$ cat src/rtl/seq_divider_if.sv
// Handshake and operand/result bundle for the sequential signed divider.
interface seq_divider_if #(
  parameter int WIDTH = 32
);
  logic             ctrl_DIV;
  logic [WIDTH-1:0] data_operandA;
  logic [WIDTH-1:0] data_operandB;
  logic [WIDTH-1:0] data_result;
  logic             data_exception;
  logic             data_resultRDY;

  modport master (
    output ctrl_DIV, data_operandA, data_operandB,
    input  data_result, data_exception, data_resultRDY
  );

  modport slave (
    input  ctrl_DIV, data_operandA, data_operandB,
    output data_result, data_exception, data_resultRDY
  );
endinterface

$ cat src/rtl/seq_divider.sv
// Multi-cycle signed divider: restoring shift-subtract on magnitudes, one
// quotient bit per clock, quotient truncated toward zero. A start pulse
// launches an op (restarting any op in flight); a one-cycle ready pulse
// reports completion, with a divide-by-zero flag valid alongside it.
module seq_divider #(
  parameter int WIDTH = 32
) (
  input  logic         clock,
  input  logic         reset,
  seq_divider_if.slave bus
);
  localparam int CW = (WIDTH > 1) ? $clog2(WIDTH) : 1;

  localparam logic [1:0] S_IDLE = 2'd0;
  localparam logic [1:0] S_RUN  = 2'd1;
  localparam logic [1:0] S_DONE = 2'd2;

  logic [1:0]       r_state;
  logic [CW-1:0]    r_cnt;
  logic [WIDTH-1:0] r_rem;
  logic [WIDTH-1:0] r_quo;
  logic [WIDTH-1:0] r_div;
  logic             r_neg;
  logic             r_div0;
  logic [WIDTH-1:0] r_result;
  logic             r_exc;
  logic             r_rdy;

  logic [WIDTH-1:0] w_absA;
  logic [WIDTH-1:0] w_absB;
  logic [WIDTH:0]   w_shift;
  logic [WIDTH:0]   w_trial;

  // Operand magnitudes; the most negative value maps to 2^(WIDTH-1) unsigned.
  // The shifted partial remainder fits in WIDTH bits because rem < |B|, so the
  // extra top bit only serves as the borrow of the trial subtraction.
  always_comb begin
    w_absA  = bus.data_operandA[WIDTH-1] ? -bus.data_operandA : bus.data_operandA;
    w_absB  = bus.data_operandB[WIDTH-1] ? -bus.data_operandB : bus.data_operandB;
    w_shift = {r_rem, r_quo[WIDTH-1]};
    w_trial = w_shift - {1'b0, r_div};
  end

  // Control FSM and datapath; a start pulse takes priority in every state.
  always_ff @(posedge clock or posedge reset) begin
    if (reset) begin
      r_state  <= S_IDLE;
      r_cnt    <= '0;
      r_rem    <= '0;
      r_quo    <= '0;
      r_div    <= '0;
      r_neg    <= 1'b0;
      r_div0   <= 1'b0;
      r_result <= '0;
      r_exc    <= 1'b0;
      r_rdy    <= 1'b0;
    end else begin
      r_rdy <= 1'b0;
      r_exc <= 1'b0;
      if (bus.ctrl_DIV) begin
        r_quo   <= w_absA;
        r_div   <= w_absB;
        r_neg   <= bus.data_operandA[WIDTH-1] ^ bus.data_operandB[WIDTH-1];
        r_rem   <= '0;
        r_cnt   <= '0;
        r_div0  <= (bus.data_operandB == '0);
        r_state <= (bus.data_operandB == '0) ? S_DONE : S_RUN;
      end else begin
        case (r_state)
          S_RUN: begin
            if (!w_trial[WIDTH]) begin
              r_rem <= w_trial[WIDTH-1:0];
              r_quo <= {r_quo[WIDTH-2:0], 1'b1};
            end else begin
              r_rem <= w_shift[WIDTH-1:0];
              r_quo <= {r_quo[WIDTH-2:0], 1'b0};
            end
            r_cnt <= r_cnt + CW'(1);
            if (r_cnt == CW'(WIDTH - 1)) begin
              r_state <= S_DONE;
            end
          end
          S_DONE: begin
            if (r_div0) begin
              r_result <= '0;
              r_exc    <= 1'b1;
            end else begin
              r_result <= r_neg ? -r_quo : r_quo;
            end
            r_rdy   <= 1'b1;
            r_state <= S_IDLE;
          end
          default: r_state <= S_IDLE;
        endcase
      end
    end
  end

  assign bus.data_result    = r_result;
  assign bus.data_exception = r_exc;
  assign bus.data_resultRDY = r_rdy;
endmodule

$ cat src/flat_wrapper.sv
// flat-port wrapper written by rule: the top's interface ports become plain ports
module seq_divider_flat 
#(
  parameter int WIDTH = 32
)
  (clock, reset, bus_ctrl_DIV, bus_data_operandA, bus_data_operandB, bus_data_result, bus_data_exception, bus_data_resultRDY);
  seq_divider_if #(.WIDTH(WIDTH)) bus_i ();
  input  logic clock;
  input  logic reset;
  input wire logic [$bits(bus_i.ctrl_DIV)-1:0] bus_ctrl_DIV;
  input wire logic [$bits(bus_i.data_operandA)-1:0] bus_data_operandA;
  input wire logic [$bits(bus_i.data_operandB)-1:0] bus_data_operandB;
  output wire logic [$bits(bus_i.data_result)-1:0] bus_data_result;
  output wire logic [$bits(bus_i.data_exception)-1:0] bus_data_exception;
  output wire logic [$bits(bus_i.data_resultRDY)-1:0] bus_data_resultRDY;
  assign bus_i.ctrl_DIV = bus_ctrl_DIV;
  assign bus_i.data_operandA = bus_data_operandA;
  assign bus_i.data_operandB = bus_data_operandB;
  assign bus_data_result = bus_i.data_result;
  assign bus_data_exception = bus_i.data_exception;
  assign bus_data_resultRDY = bus_i.data_resultRDY;
  seq_divider #(.WIDTH(WIDTH)) u_core (.clock(clock), .reset(reset), .bus(bus_i));
endmodule
$ cat config.mk
export PLATFORM = asap7
export DESIGN_NAME = seq_divider_flat
export DESIGN_NICKNAME = d
export VERILOG_FILES = /design/src/rtl/seq_divider_if.sv /design/src/rtl/seq_divider.sv /design/src/flat_wrapper.sv
export SDC_FILE = /design/constraint.sdc
export NUM_CORES = 1
export LEC_CHECK = 0
export BUFFER_PORTS_ARGS = -buffer_cell BUFx3_ASAP7_75t_R
export CAP_MARGIN = 10
export CORE_MARGIN = 2.5
export CORE_UTILIZATION = 30
export CORNER = BC
export CTS_CLUSTER_SIZE = 28
export DETAILED_ROUTE_END_ITERATION = 10
export HOLD_SLACK_MARGIN = 3.0
export RECOVER_POWER = 50
export SYNTH_ARGS = -nofsm -noshare
export SYNTH_HDL_FRONTEND = slang
export SYNTH_SLANG_ARGS = --single-unit
$ cat constraint.sdc
# times in ps, capacitances in fF
create_clock -name clock -period 290 [get_ports clock]
set_input_delay 14.5 -clock clock [delete_from_list [all_inputs] [get_ports clock]]
set_output_delay 14.5 -clock clock [all_outputs]
set_load 2 [all_outputs]
# After elaboration in Yosys (flattened, before gate mapping)
# Cells that the tools add are included.
[op_classes]
add_sub_neg = 5
eq_ne = 4
n_mux = 21
bitwise = 2
n_reduce_logical = 3
[op_table]
columns = ["cell", "n"]
rows = [
  ["2-to-1 mux 32 bit", 9],
  ["negation 32 bit", 3],
  ["subtractor 33 x 32 -> 33 bit", 1],
  ["zero test 32 bit", 1],
  ["2-to-1 mux 5 bit", 2],
  ["2-to-1 mux 2 bit", 4],
  ["2-to-1 mux 1 bit", 6],
  ["adder 5 x 1 -> 5 bit, second input constant", 1],
  ["equality test 5 bit, second input constant", 1],
  ["!= test 3 x 2 -> 1 bit, second input constant", 1],
  ["equality test 2 x 1 -> 1 bit, second input constant", 1],
  ["equality test 2 bit, second input constant", 1],
  ["AND reduction 2 bit", 1],
  ["nonzero test 2 bit", 1],
  ["inverter 1 bit", 1],
  ["XOR 1 bit", 1],
]
[totals]
ff_bits = 139
input_bits = 67
out_inout_bits = 34
wordCells = 45

# Logic depth before layout (Yosys ltp)
# Gate-level depths: netlist (run 1).
[logic_depth]
depth_word = 4
depth_mapped = 13
ltp_nobuf = 11

# Worst setup path after synthesis (run 1)
# OpenSTA, ideal clock, no wires.
[synth_timing]
path_kind = "reg2reg"
from = "register u_core.r_quo[31]"
to = "register u_core.r_rem[17]"
setup_ps = 14.6
arrival_ps = 302.6
required_time_ps = 275.4
path_slack_ps = -27.2
path_stages_with_launch = 13
path_buffers = 2
period_less_slack_ps = 317.2
cell_sequence = "DFFASRHQNx1 AND2x2 FAx1 MAJx2 OA211x2 OAI21x1 AO31x2 AND4x1 OR2x2 BUFx3 BUFx3 AND3x1 OR2x2"
[synth_via]
elab_chain_len = 4
[synth_lines]
columns = ["item", "line", "text"]
rows = [
  ["start, declared", "seq_divider.sv:21", "logic [WIDTH-1:0] r_quo;"],
  ["start signal, assigned", "seq_divider.sv:61", "r_quo <= w_absA;"],
  ["start signal, assigned", "seq_divider.sv:73", "r_quo <= {r_quo[WIDTH-2:0], 1'b1};"],
  ["start signal, assigned", "seq_divider.sv:76", "r_quo <= {r_quo[WIDTH-2:0], 1'b0};"],
  ["subtractor 33 x 32 -> 33 bit", "seq_divider.sv:41", "w_trial = w_shift - {1'b0, r_div};"],
  ["2-to-1 mux 32 bit", "seq_divider.sv:71", "if (!w_trial[WIDTH]) begin"],
  ["2-to-1 mux 32 bit", "seq_divider.sv:69", "case (r_state)"],
  ["2-to-1 mux 32 bit", "seq_divider.sv:60", "if (bus.ctrl_DIV) begin"],
  ["end signal, assigned", "seq_divider.sv:72", "r_rem <= w_trial[WIDTH-1:0];"],
  ["end signal, assigned", "seq_divider.sv:75", "r_rem <= w_shift[WIDTH-1:0];"],
  ["end, declared", "seq_divider.sv:20", "logic [WIDTH-1:0] r_rem;"],
]
# Every way passes these cells. The select of a mux whose other input is x is not followed.
# A chain may end at the register's enable or synchronous reset.

# Worst setup path in the final report (run 1)
[layout_timing]
from = "register u_core.r_div[0]"
to = "register u_core.r_rem[6]"
[layout_via]
elab_chain_len = 4
[layout_lines]
columns = ["item", "line", "text"]
rows = [
  ["start, declared", "seq_divider.sv:22", "logic [WIDTH-1:0] r_div;"],
  ["start signal, assigned", "seq_divider.sv:62", "r_div <= w_absB;"],
  ["subtractor 33 x 32 -> 33 bit", "seq_divider.sv:41", ""],
  ["2-to-1 mux 32 bit", "seq_divider.sv:71", ""],
  ["2-to-1 mux 32 bit", "seq_divider.sv:69", ""],
  ["2-to-1 mux 32 bit", "seq_divider.sv:60", ""],
]
# Every way passes these cells. The select of a mux whose other input is x is not followed.

==> results of run 1 <==
-- flip-flops by register name, summed over array words and instances, names as in the netlist --
name / count
u_core.bus.data_exception: 1
u_core.bus.data_result: 32
u_core.bus.data_resultRDY: 1
u_core.r_cnt: 5
u_core.r_div: 32
u_core.r_div0: 1
u_core.r_neg: 1
u_core.r_quo: 32
u_core.r_rem: 32
u_core.r_state: 2
-- cells by family after synthesis --
family | Yosys count
other cells | 1
buf+inv | 175
compound gates | 366
fa+ha+maj | 14
simple gates | 369
xor+xnor | 141
flops | 139
-- cells in the final DEF, fill, tap and decap left out, drive strengths merged --
cell type,n
FA,1
AOI21,12
AO211,2
OR5,5
AO32,23
AND4,26
AND5,4
NOR3,3
OR2,32
OAI22,30
OA21,90
AOI22,1
OR3,52
XOR2,41
NOR2,18
NAND2,94
INV,114
MAJ,13
AO22,14
AND3,52
DFFASRHQN,139
OA211,45
OA31,5
BUF,420
AO221,11
AO21,90
OA22,3
CKINVDC,1
AOI221,1
XNOR2,100
NAND3,2
OA222,1
OR4,14
OAI21,28
AND2,67
AOI211,8
AO31,2
TIEHI,139
-- stage by stage --
step | setup slack, ps | instance area (µm²) | instances
global route | -13.7 | 210 | 1873
finish | -7.41 | 210 | 1873
global placement | -11.1 | 188 | 1650
detailed placement | -13.9 | 188 | 1650
floorplan | -12.3 | 170 | 1343
CTS | -8.62 | 209 | 1865
-- critical path: cells and delay by family, from the launching register on --
| kind | cells | cell delay, ps |
|---|---|---|
| xor+xnor | 1 | 20 |
| compound gates | 6 | 125 |
| simple gates | 1 | 17 |
| buf+inv | 2 | 28 |
| flops | 1 | 43 |
| fa+ha+maj | 2 | 44 |
-- worst paths after layout --
kind,endpoint,depth (start not counted),slack (ps),from
setup / recovery,u_core.r_rem[6],12,-7,u_core.r_div[0]
setup reg to reg,u_core.r_rem[6],12,-7,u_core.r_div[0]
hold reg to reg,u_core.bus.data_result[15],1,39,u_core.bus.data_result[15]
max in group asynchronous,u_core.r_div[15],6,146,reset
min in group asynchronous,u_core.bus.data_resultRDY,6,9,reset
hold / removal,u_core.r_quo[13],5,6,bus_data_operandA[13]
-- area by class of cell --
type / count / area (µm²) / share of cell area
Sequential cell: 139 / 52.7 / 0.251
Multi-Input combinational cell: 890 / 101 / 0.482
Clock buffer: 22 / 6.25 / 0.0298
Inverter: 106 / 4.67 / 0.0222
Timing Repair Buffer: 398 / 33.1 / 0.158
Tie cell: 139 / 6.08 / 0.0290
Tap cell: 170 / 4.96 / 0.0236
Clock inverter: 9 / 1.11 / 0.00528
-- routing by layer --
layer  GRT usage  share of wire
M6             0              0
M3         0.122           0.48
M5        0.0124          0.020
M4        0.0154          0.084
M2         0.152           0.42
M7             0              0
-- power breakdown --
part	internal [mW]	total, mW	switching, mW
Combinational	0.565	1.03	0.461
Sequential	0.695	0.796	0.100
Clock	0.638	1.01	0.368
-- timing repair --
action                                  4_1_cts  5_1_grt
setup buffers                                 3        7
hold buffers                                178        1
resized for setup                            14        3
gates cloned                                  3        0
hold endpoints to repair                    111        1
pin swaps                                    21       12
endpoints found under the setup margin       32       38
==> qor.csv, run 1 <==
metric,value,unit
status,finished with violations,
failing checks,negative setup slack,
Power Density,13500,mW/mm²
DR pass1 iterations,4,
crit path launch type,flip-flop,
routed len/inst,2.21,µm
critical path cell sequence,INVx1 > AND2x2 > FAx1 > MAJx2 > OA211x2 > OA21x2 > OA31x2 > OA31x2 > BUFx6f > OA211x2 > XNOR2x2 > AO22x1,
vias in the first global route,11993,
synthesized area,162,µm²
post-synth top area share,0.324,
"Seq/Total Area, Yosys",0.324,
Synth top cells by count,"139 x DFFASRHQNx1, 105 x INVx1, 98 x XNOR2x2",
RSZ-0062 raised after global routing,yes,
Max IR drop VDD,5.98,mV
Synth Area per Inst,0.135,µm²
routed wl M3,1980,µm
worst-path maximum fanout,5,
"Arr. time, crit path",342,ps
I/O pins,101,
H-tree depth,4,
DRC,0,
M2 Wirelength,1730,µm
Synth cell types,42,
maximum capacitance violations,0,
vias per cell,7.03,
ys async rst share,1.00,
Setup CP Type,flip-flop to flip-flop,
Die W,28.3,µm
share of cells above drive strength 1,0.493,
die area,799,µm²
Initial Util,0.305,
Antenna diodes,0,
worst min-delay path category,input pin to flip-flop,
pin count of the biggest net entering global routing,79,
worst skew pair latency,64,ps
Crit path largest cell delay,43,ps
f_max,3360,MHz
clk buf depth,2,
clock edge transition at the registers on the reported setup and hold paths,11,ps
Critical-path top delay cell,DFFASRHQNx1,
fin crit share,1.03,
Synth warnings,1,
global route total overflow,0,
max_slew headroom,0.00539,
setup violators final,32,
first-pass GRT wire length,6430,µm
"antenna viol nets, final",0,
PortBufs,100,
post-synthesis compound-gate area fraction,0.258,
Final #Nets,1759,
# rows,85,
TNS Setup,-138,ps
Iteration-0 DRC Markers,276,
Tot Pwr,2.83,mW
clock sinks,139,
DP HPWL,3030,µm
Leakage,130,nW
drt total wl,4140,µm
Synth Flop Type,DFFASRHQNx1,
fin. max-slew vios,0,
Fin. Hold Viols,0,
"Data required, critical path",334,ps
Setup Skew,10.6,ps
die height,28.3,µm
Area growth syn-to-layout,29.2,%
GRT Util Overall,0.0623,
Gate Count Post-Synth,1205,
GP Congestion,0.554,
min Tclk post-route,297,ps
count of state elements after synthesis,139,
main combinational cell family by area after synthesis,compound AO/OA/AOI/OAI gates,
setup ws final,-7.41,ps
cts bufs inserted,17,
XOR/XNOR share of the synthesized area,0.139,
worst hold slack,5.67,ps
cell with the most instances after synthesis,DFFASRHQNx1,
Synth area leader,DFFASRHQNx1,
Core Area,533,µm²
fillers,2559,
area share of and/or/nand/nor cells after synthesis,0.206,
Synth area leaders,"DFFASRHQNx1 32%, XNOR2x2 9.7%, OA21x2 5.7%, NAND2x1 5.1%, AO21x1 4.8%",
CTS tree,built,
vias,13175,
worst slew pin tran,318,ps
Root Driver,BUFx8,
CP endpoint kind,flip-flop,
Detail Route M4 WL,348,µm
post-synthesis adder-cell area fraction,0.0118,
final core occ,0.394,
No activity file was read; power rests on OpenSTA's default activity.
==> inputs of run 2 (changes only) <==
BUFFER_PORTS_ARGS = default   (was -buffer_cell BUFx3_ASAP7_75t_R)
CTS_CLUSTER_SIZE = 20   (was 28)
DONT_BUFFER_PORTS = 1   (was default)
GPL_TIMING_DRIVEN = 0   (was default)
==> qor.csv, run 2 (synthesized netlist as in run 1, its figures left out) <==
metric,value,unit,change
Seq. cell area,52.7,µm²,unchanged
Setup Skew,10.9,ps,+0.300 ps
CTS tree,built,,
M2 Wirelength,1810,µm,+4.6%
fillers,2546,,-0.51%
Detail Route M4 WL,479,µm,+38%
DP HPWL,3340,µm,+10%
Core Area,533,µm²,unchanged
DRC,0,,unchanged
routed len/inst,2.52,µm,+14%
clk buf depth,2,,unchanged
H-tree depth,4,,unchanged
worst-path maximum fanout,7,,+2
maximum capacitance violations,0,,unchanged
most frequent cells in the layout,"286 x BUFx2, 139 x DFFASRHQNx1, 139 x TIEHIx1",,
Area growth syn-to-layout,24.8,%,
PortBufs,0,,-100%
clock sinks,139,,unchanged
clock edge transition at the registers on the reported setup and hold paths,11,ps,about the same
R2R setup slack,-24,ps,-16 ps
I/O pins,101,,unchanged
final instance area,203,µm²,-3.4%
Reg2Reg Launch Point,u_core.r_div[15],,
GRT Util Overall,0.0675,,+0.00526
Iteration-0 DRC Markers,305,,+11%
pin count of the biggest net entering global routing,57,,-28%
worst skew pair latency,66,ps,+2 ps
vias,13226,,+0.39%
status,finished with violations,,
die height,28.3,µm,unchanged
Layout Cells excl Fill,1809,,-3.4%
vias in the first global route,11782,,-1.8%
Setup CP Type,flip-flop to flip-flop,,
Min-Delay Endpoint,u_core.r_quo[0],,
min Tclk post-route,314,ps,+16.4 ps
# rows,85,,unchanged
die area,799,µm²,unchanged
routed wl M3,2160,µm,+9.2%
FF-to-FF End,u_core.r_rem[20],,
drt total wl,4560,µm,+10%
hold depth,5,,unchanged
worst slew pin tran,231,ps,-87.2 ps
Worst Setup SP,u_core.r_div[15],,
Final #Nets,1694,,-3.7%
crit path launch type,flip-flop,,
cts bufs inserted,17,,unchanged
fin. max-slew vios,0,,unchanged
setup violators final,33,,+3.1%
vias per cell,7.31,,+3.9%
"antenna viol nets, final",0,,unchanged
worst min-delay path category,input pin to flip-flop,,
Initial Util,0.305,,unchanged
max_slew headroom,0.278,,+0.272
global route total overflow,0,,unchanged
"most common cell after layout, fill and taps aside",BUFx2,,
Antenna diodes,0,,unchanged
f_max,3190,MHz,-5.2%
RSZ-0062 raised after global routing,yes,,
Placed Instances,1515,,-8.2%
DR pass1 iterations,4,,unchanged
area occupied by multi-input gates,101,µm²,about the same
start point of the worst hold path,bus_ctrl_DIV,,
setup ws final,-23.8,ps,-16.4 ps
fin crit share,1.08,,+0.0565
Critical-path top delay cell,DFFASRHQNx1,,
Die W,28.3,µm,unchanged
Crit path largest cell delay,38,ps,-5 ps
Leakage,123,nW,-5.6%
Power Density,13500,mW/mm²,+0.13%
Max IR drop VDD,7.17,mV,+20%
"Arr. time, crit path",357,ps,+15 ps
critical path cell sequence,BUFx2 > XNOR2x2 > AND4x2 > AND3x4 > OA21x2 > OA31x2 > OA31x2 > OR2x2 > BUFx6f > BUFx6f > AND4x1 > OR3x1,,
Post-DP Area,175,µm²,-6.6%
reg2reg path depth,12,,unchanged
Root Driver,BUFx8,,
Fin. Hold Viols,0,,unchanged
failing checks,negative setup slack,,
GP Congestion,0.586,,+5.9%
share of cells above drive strength 1,0.474,,-0.0186
first-pass GRT wire length,6740,µm,+4.8%
"Data required, critical path",333,ps,about the same
CP endpoint kind,flip-flop,,
-- run 2: repair_timing --
action / CTS / global route
endpoints found under the setup margin: 38 / 39
pin swaps: 17 / 10
gates resized for setup: 20 / 7
hold buffers: 215 / 10
endpoints found under the hold margin: 122 / 10
gates cloned: 4 / 0
setup buffers: 21 / 12
-- run 2: layer usage --
layer | vias up | share of wire | global-route usage
M6 | 0 | 0 | 0
M4 | 85 | 0.11 | 0.0220
M3 | 797 | 0.47 | 0.134
M7 | - | 0 | 0
M5 | 0 | 0.023 | 0.0154
M2 | 7419 | 0.40 | 0.156
M1 | 4925 | - | -
-- run 2: how the worst max path moves through the flow --
stage	end	slack [ps]	depth (start not counted)
2_1_floorplan	u_core.r_rem[29]	-12	12
3_3_place_gp	u_core.r_div[12]	-83	1
3_5_place_dp	u_core.r_rem[5]	-50	11
4_1_cts	u_core.r_rem[20]	-24	13
5_1_grt	u_core.r_rem[14]	-31	13
6_report	u_core.r_rem[20]	-24	12
-- run 2: worst max-delay path: cells and delay by family, from the launching register on --
family	cells	cell delay, ps
AOI/OAI and AO/OA	3	63
xor gates and xnor gates	1	28
buffers and inverters	3	53
DFF	1	38
and+or+nand+nor	5	110
-- run 2: cell type report --
class                      count  share of cell area
buffer                        69              0.0292
clock buffer                  21              0.0289
clock inverter                11             0.00618
inverter                     106              0.0231
multi-input combinational    890               0.498
sequential                   139               0.260
tap                          170              0.0244
tie                          139              0.0300
timing repair buffer         264               0.100
-- run 2: where the power goes --
group / switching (mW) / leakage, nW / internal [mW]
sequential: 0.109 / 15.6 / 0.695
combinational: 0.453 / 101 / 0.504
clock: 0.372 / 6.64 / 0.602
total: 0.934 / 123 / 1.80
-- run 2: through the flow --
step / total power [mW] / hold WS, ps / worst slack (ps) / TNS, ps / utilization
2_1_floorplan: 1.51 / 16.8 / -12.3 / -147 / -
4_1_cts: 2.73 / 3.17 / -24.3 / -612 / 0.377
3_3_place_gp: 1.61 / 19.1 / -83.5 / -10067 / 0.328
6_report: 2.74 / 4.51 / -23.8 / -577 / 0.380
5_1_grt: 2.82 / 3.14 / -31.4 / -828 / 0.380
3_5_place_dp: 1.61 / 19.7 / -49.6 / -1332 / 0.329
==> inputs of run 3 (changes only) <==
ABC_AREA = 1   (was default)
==> qor.csv, run 3 <==
metric,value,unit,change
GRT Util Overall,0.0637,,-0.00382
DR pass1 iterations,4,,unchanged
RSZ-0062 raised after global routing,no,,
Synth cell types,41,,-2.4%
Gate Count Post-Synth,1405,,+17%
ys async rst share,1.00,,unchanged
DP HPWL,3660,µm,+9.9%
max_slew headroom,0.520,,+0.242
most frequent cells in the layout,"276 x BUFx2, 222 x INVx1, 162 x NOR2x1",,
Leakage,120,nW,-2.2%
vias per cell,6.70,,-8.4%
synthesized area,176,µm²,+8.1%
post-synthesis compound-gate area fraction,0.237,,-0.0206
clk buf depth,2,,unchanged
Max IR drop VDD,5.25,mV,-27%
Antenna diodes,0,,unchanged
Post-DP Area,188,µm²,+7.2%
Area growth syn-to-layout,20.5,%,
Tot Pwr,2.62,mW,-4.3%
main combinational cell family by area after synthesis,simple AND/OR/NAND/NOR gates,,
cell with the most instances after synthesis,INVx1,,
share of cells above drive strength 1,0.326,,-0.148
min Tclk post-route,285,ps,-29.1 ps
start point of the worst hold path,bus_data_operandB[5],,
worst min-delay path category,input pin to flip-flop,,
Worst Setup SP,u_core.r_quo[31],,
"Arr. time, crit path",327,ps,-29 ps
setup violators final,0,,-100%
fin. max-slew vios,0,,unchanged
routed len/inst,2.29,µm,-9.0%
reg2reg path depth,13,,+1
"Seq/Total Area, Yosys",0.300,,-0.0244
Die W,29.2,µm,+3.3%
Initial Util,0.306,,+0.00146
Setup Skew,7.91,ps,-2.94 ps
f_max,3510,MHz,+10%
fin crit share,0.982,,-0.100
Synth top cells by count,"223 x INVx1, 162 x NOR2x1, 154 x NAND2x1",,
"most used cell, CP",OAI21x1,,
CP endpoint kind,flip-flop,,
worst slew pin tran,154,ps,-77.5 ps
die area,853,µm²,+6.7%
clock edge transition at the registers on the reported setup and hold paths,11,ps,about the same
Power Density,12400,mW/mm²,-8.4%
critical path cell sequence,INVx2 > NOR2x1 > FAx1 > NAND2x1 > AOI21x1 > NAND2x2 > AOI21x1 > OAI21x1 > NAND2x1 > XOR2x2 > BUFx6f > OAI21x1 > OAI21x1,,
kind of cell adding the most delay to the critical path,compound AO/OA/AOI/OAI gates,,
Synth Flop Type,DFFASRHQNx1,,
CTS tree,built,,
status,"complete, no violations",,
"antenna viol nets, final",0,,unchanged
Core Area,574,µm²,+7.6%
post-synthesis adder-cell area fraction,0.00490,,-0.00686
Synth area leader,DFFASRHQNx1,,
Fin. Hold Viols,0,,unchanged
count of state elements after synthesis,139,,unchanged
GP Congestion,0.574,,-2.1%
"Data required, critical path",333,ps,about the same
vias,13337,,+0.84%
DRC,0,,unchanged
Final #Nets,1871,,+10%
H-tree depth,4,,unchanged
vias in the first global route,12317,,+4.5%
XOR/XNOR share of the synthesized area,0.124,,-0.0151
I/O pins,101,,unchanged
cts bufs inserted,17,,unchanged
WP buf/inv,2,,-1
crit path launch type,flip-flop,,
Critical-path top delay cell,DFFASRHQNx1,,
clock sinks,139,,unchanged
maximum capacitance violations,0,,unchanged
Iteration-0 DRC Markers,216,,-29%
worst skew pair latency,63,ps,-3 ps
Setup CP Type,flip-flop to flip-flop,,
final instance area,212,µm²,+4.4%
Root Driver,BUFx8,,
# rows,88,,+3.5%
Synth area leaders,"DFFASRHQNx1 30%, OAI21x1 9.6%, XOR2x2 8.4%, NOR2x1 8.1%, NAND2x1 7.7%",,
die height,29.2,µm,+3.3%
Synth Area per Inst,0.125,µm²,-7.3%
worst-path maximum fanout,10,,+3
pin count of the biggest net entering global routing,42,,-26%
area share of and/or/nand/nor cells after synthesis,0.252,,+0.0462
first-pass GRT wire length,6880,µm,+2.0%
PortBufs,0,,unchanged
post-synth top area share,0.300,,-0.0244
hold depth,4,,-1
"most common cell after layout, fill and taps aside",BUFx2,,
Synth warnings,1,,unchanged
drt total wl,4560,µm,+0.18%
global route total overflow,0,,unchanged
Crit path largest cell delay,51,ps,+13 ps
Reg2Reg Launch Point,u_core.r_quo[31],,
WP depth,13,,+1
-- run 3: changes by cell type in the layout (fill, tap and decap cells not counted), sizes merged, moves of 27 or more --
cell and change:
OR3 -52, OAI21 +117, OA211 -43, NOR2 +149
OA21 -53, XNOR2 -56, OR2 -27, AOI21 +46
INV +123, NAND2 +70, BUF -43, XOR2 +51
-- run 3: per-layer routing --
layer	up-vias	wire (µm)	part of all wire	global-route usage
M1	5147	-	-	-
M2	7482	1880	0.41	0.148
M3	592	2230	0.49	0.129
M4	114	302	0.066	0.0130
M5	2	143	0.031	0.0181
M6	0	0	0	0
M7	-	0	0	0
-- run 3: final timing paths --
kind                                                    to  slack, ps
worst max-delay path                      u_core.r_rem[11]          5
max in group asynchronous                 u_core.r_quo[17]         94
worst max register to register            u_core.r_rem[11]          5
worst min register to register  u_core.bus.data_result[22]         40
worst min-delay path                       u_core.r_div[5]          5
min in group asynchronous       u_core.bus.data_result[23]         13
-- run 3: cell families (layout without fill, tap and decap cells) --
| family | after synthesis | count (layout) |
|---|---|---|
| other | 1 | 139 |
| DFF | 139 | 139 |
| adders and majority gates | 6 | 6 |
| xor gates and xnor gates | 136 | 136 |
| buffers and inverters | 280 | 552 |
| AOI/OAI and AO/OA | 368 | 368 |
| and+or+nand+nor | 475 | 475 |
-- run 3: report_power, final --
| part | switching, mW | internal (mW) |
|---|---|---|
| Sequential | 0.0812 | 0.665 |
| Combinational | 0.496 | 0.424 |
| Clock | 0.367 | 0.585 |
| Total | 0.944 | 1.67 |
-- run 3: cell type report --
cell class | instances | area (µm²)
tie cells | 139 | 6.08
plain buffers | 50 | 4.11
multi-input cells | 985 | 109
well taps | 176 | 5.13
flip-flops and latches | 139 | 52.7
inverters | 230 | 10.2
fillers | 2849 | 362
clock buffers | 20 | 5.69
clock inverters | 11 | 1.46
repair buffers | 241 | 17.7
-- run 3: timing repair --
action,CTS,global route
resized for setup,2,0
hold buffers,227,2
pin swaps,5,1
hold endpoints to repair,169,2
gates cloned,0,0
setup buffers,6,3
endpoints found under the setup margin,33,4
-- run 3: metrics by stage --
step / worst slack [ps] / cells / setup TNS (ps) / hold slack (ps) / util
floorplan: 12.9 / 1543 / 0 / 16.8 / -
global placement: -71.0 / 1719 / -8583 / 18.1 / 0.326
detailed placement: -21.9 / 1722 / -563 / 16.8 / 0.328
CTS: 1.17 / 1986 / 0 / 3.14 / 0.370
global route: 1.46 / 1991 / 0 / 3.23 / 0.369
finish: 5.32 / 1991 / 0 / 4.98 / 0.369
-- run 3: worst register-to-register path: cells and delay by family, from the launching register on --
kind / cells / stage delay [ps]
AO/OA/AOI/OAI: 5 / 72
flip-flops: 1 / 51
AND/OR/NAND/NOR: 4 / 49
XOR/XNOR: 1 / 36
buffers and inverters: 2 / 33
adder cells (fa/ha/maj): 1 / 26
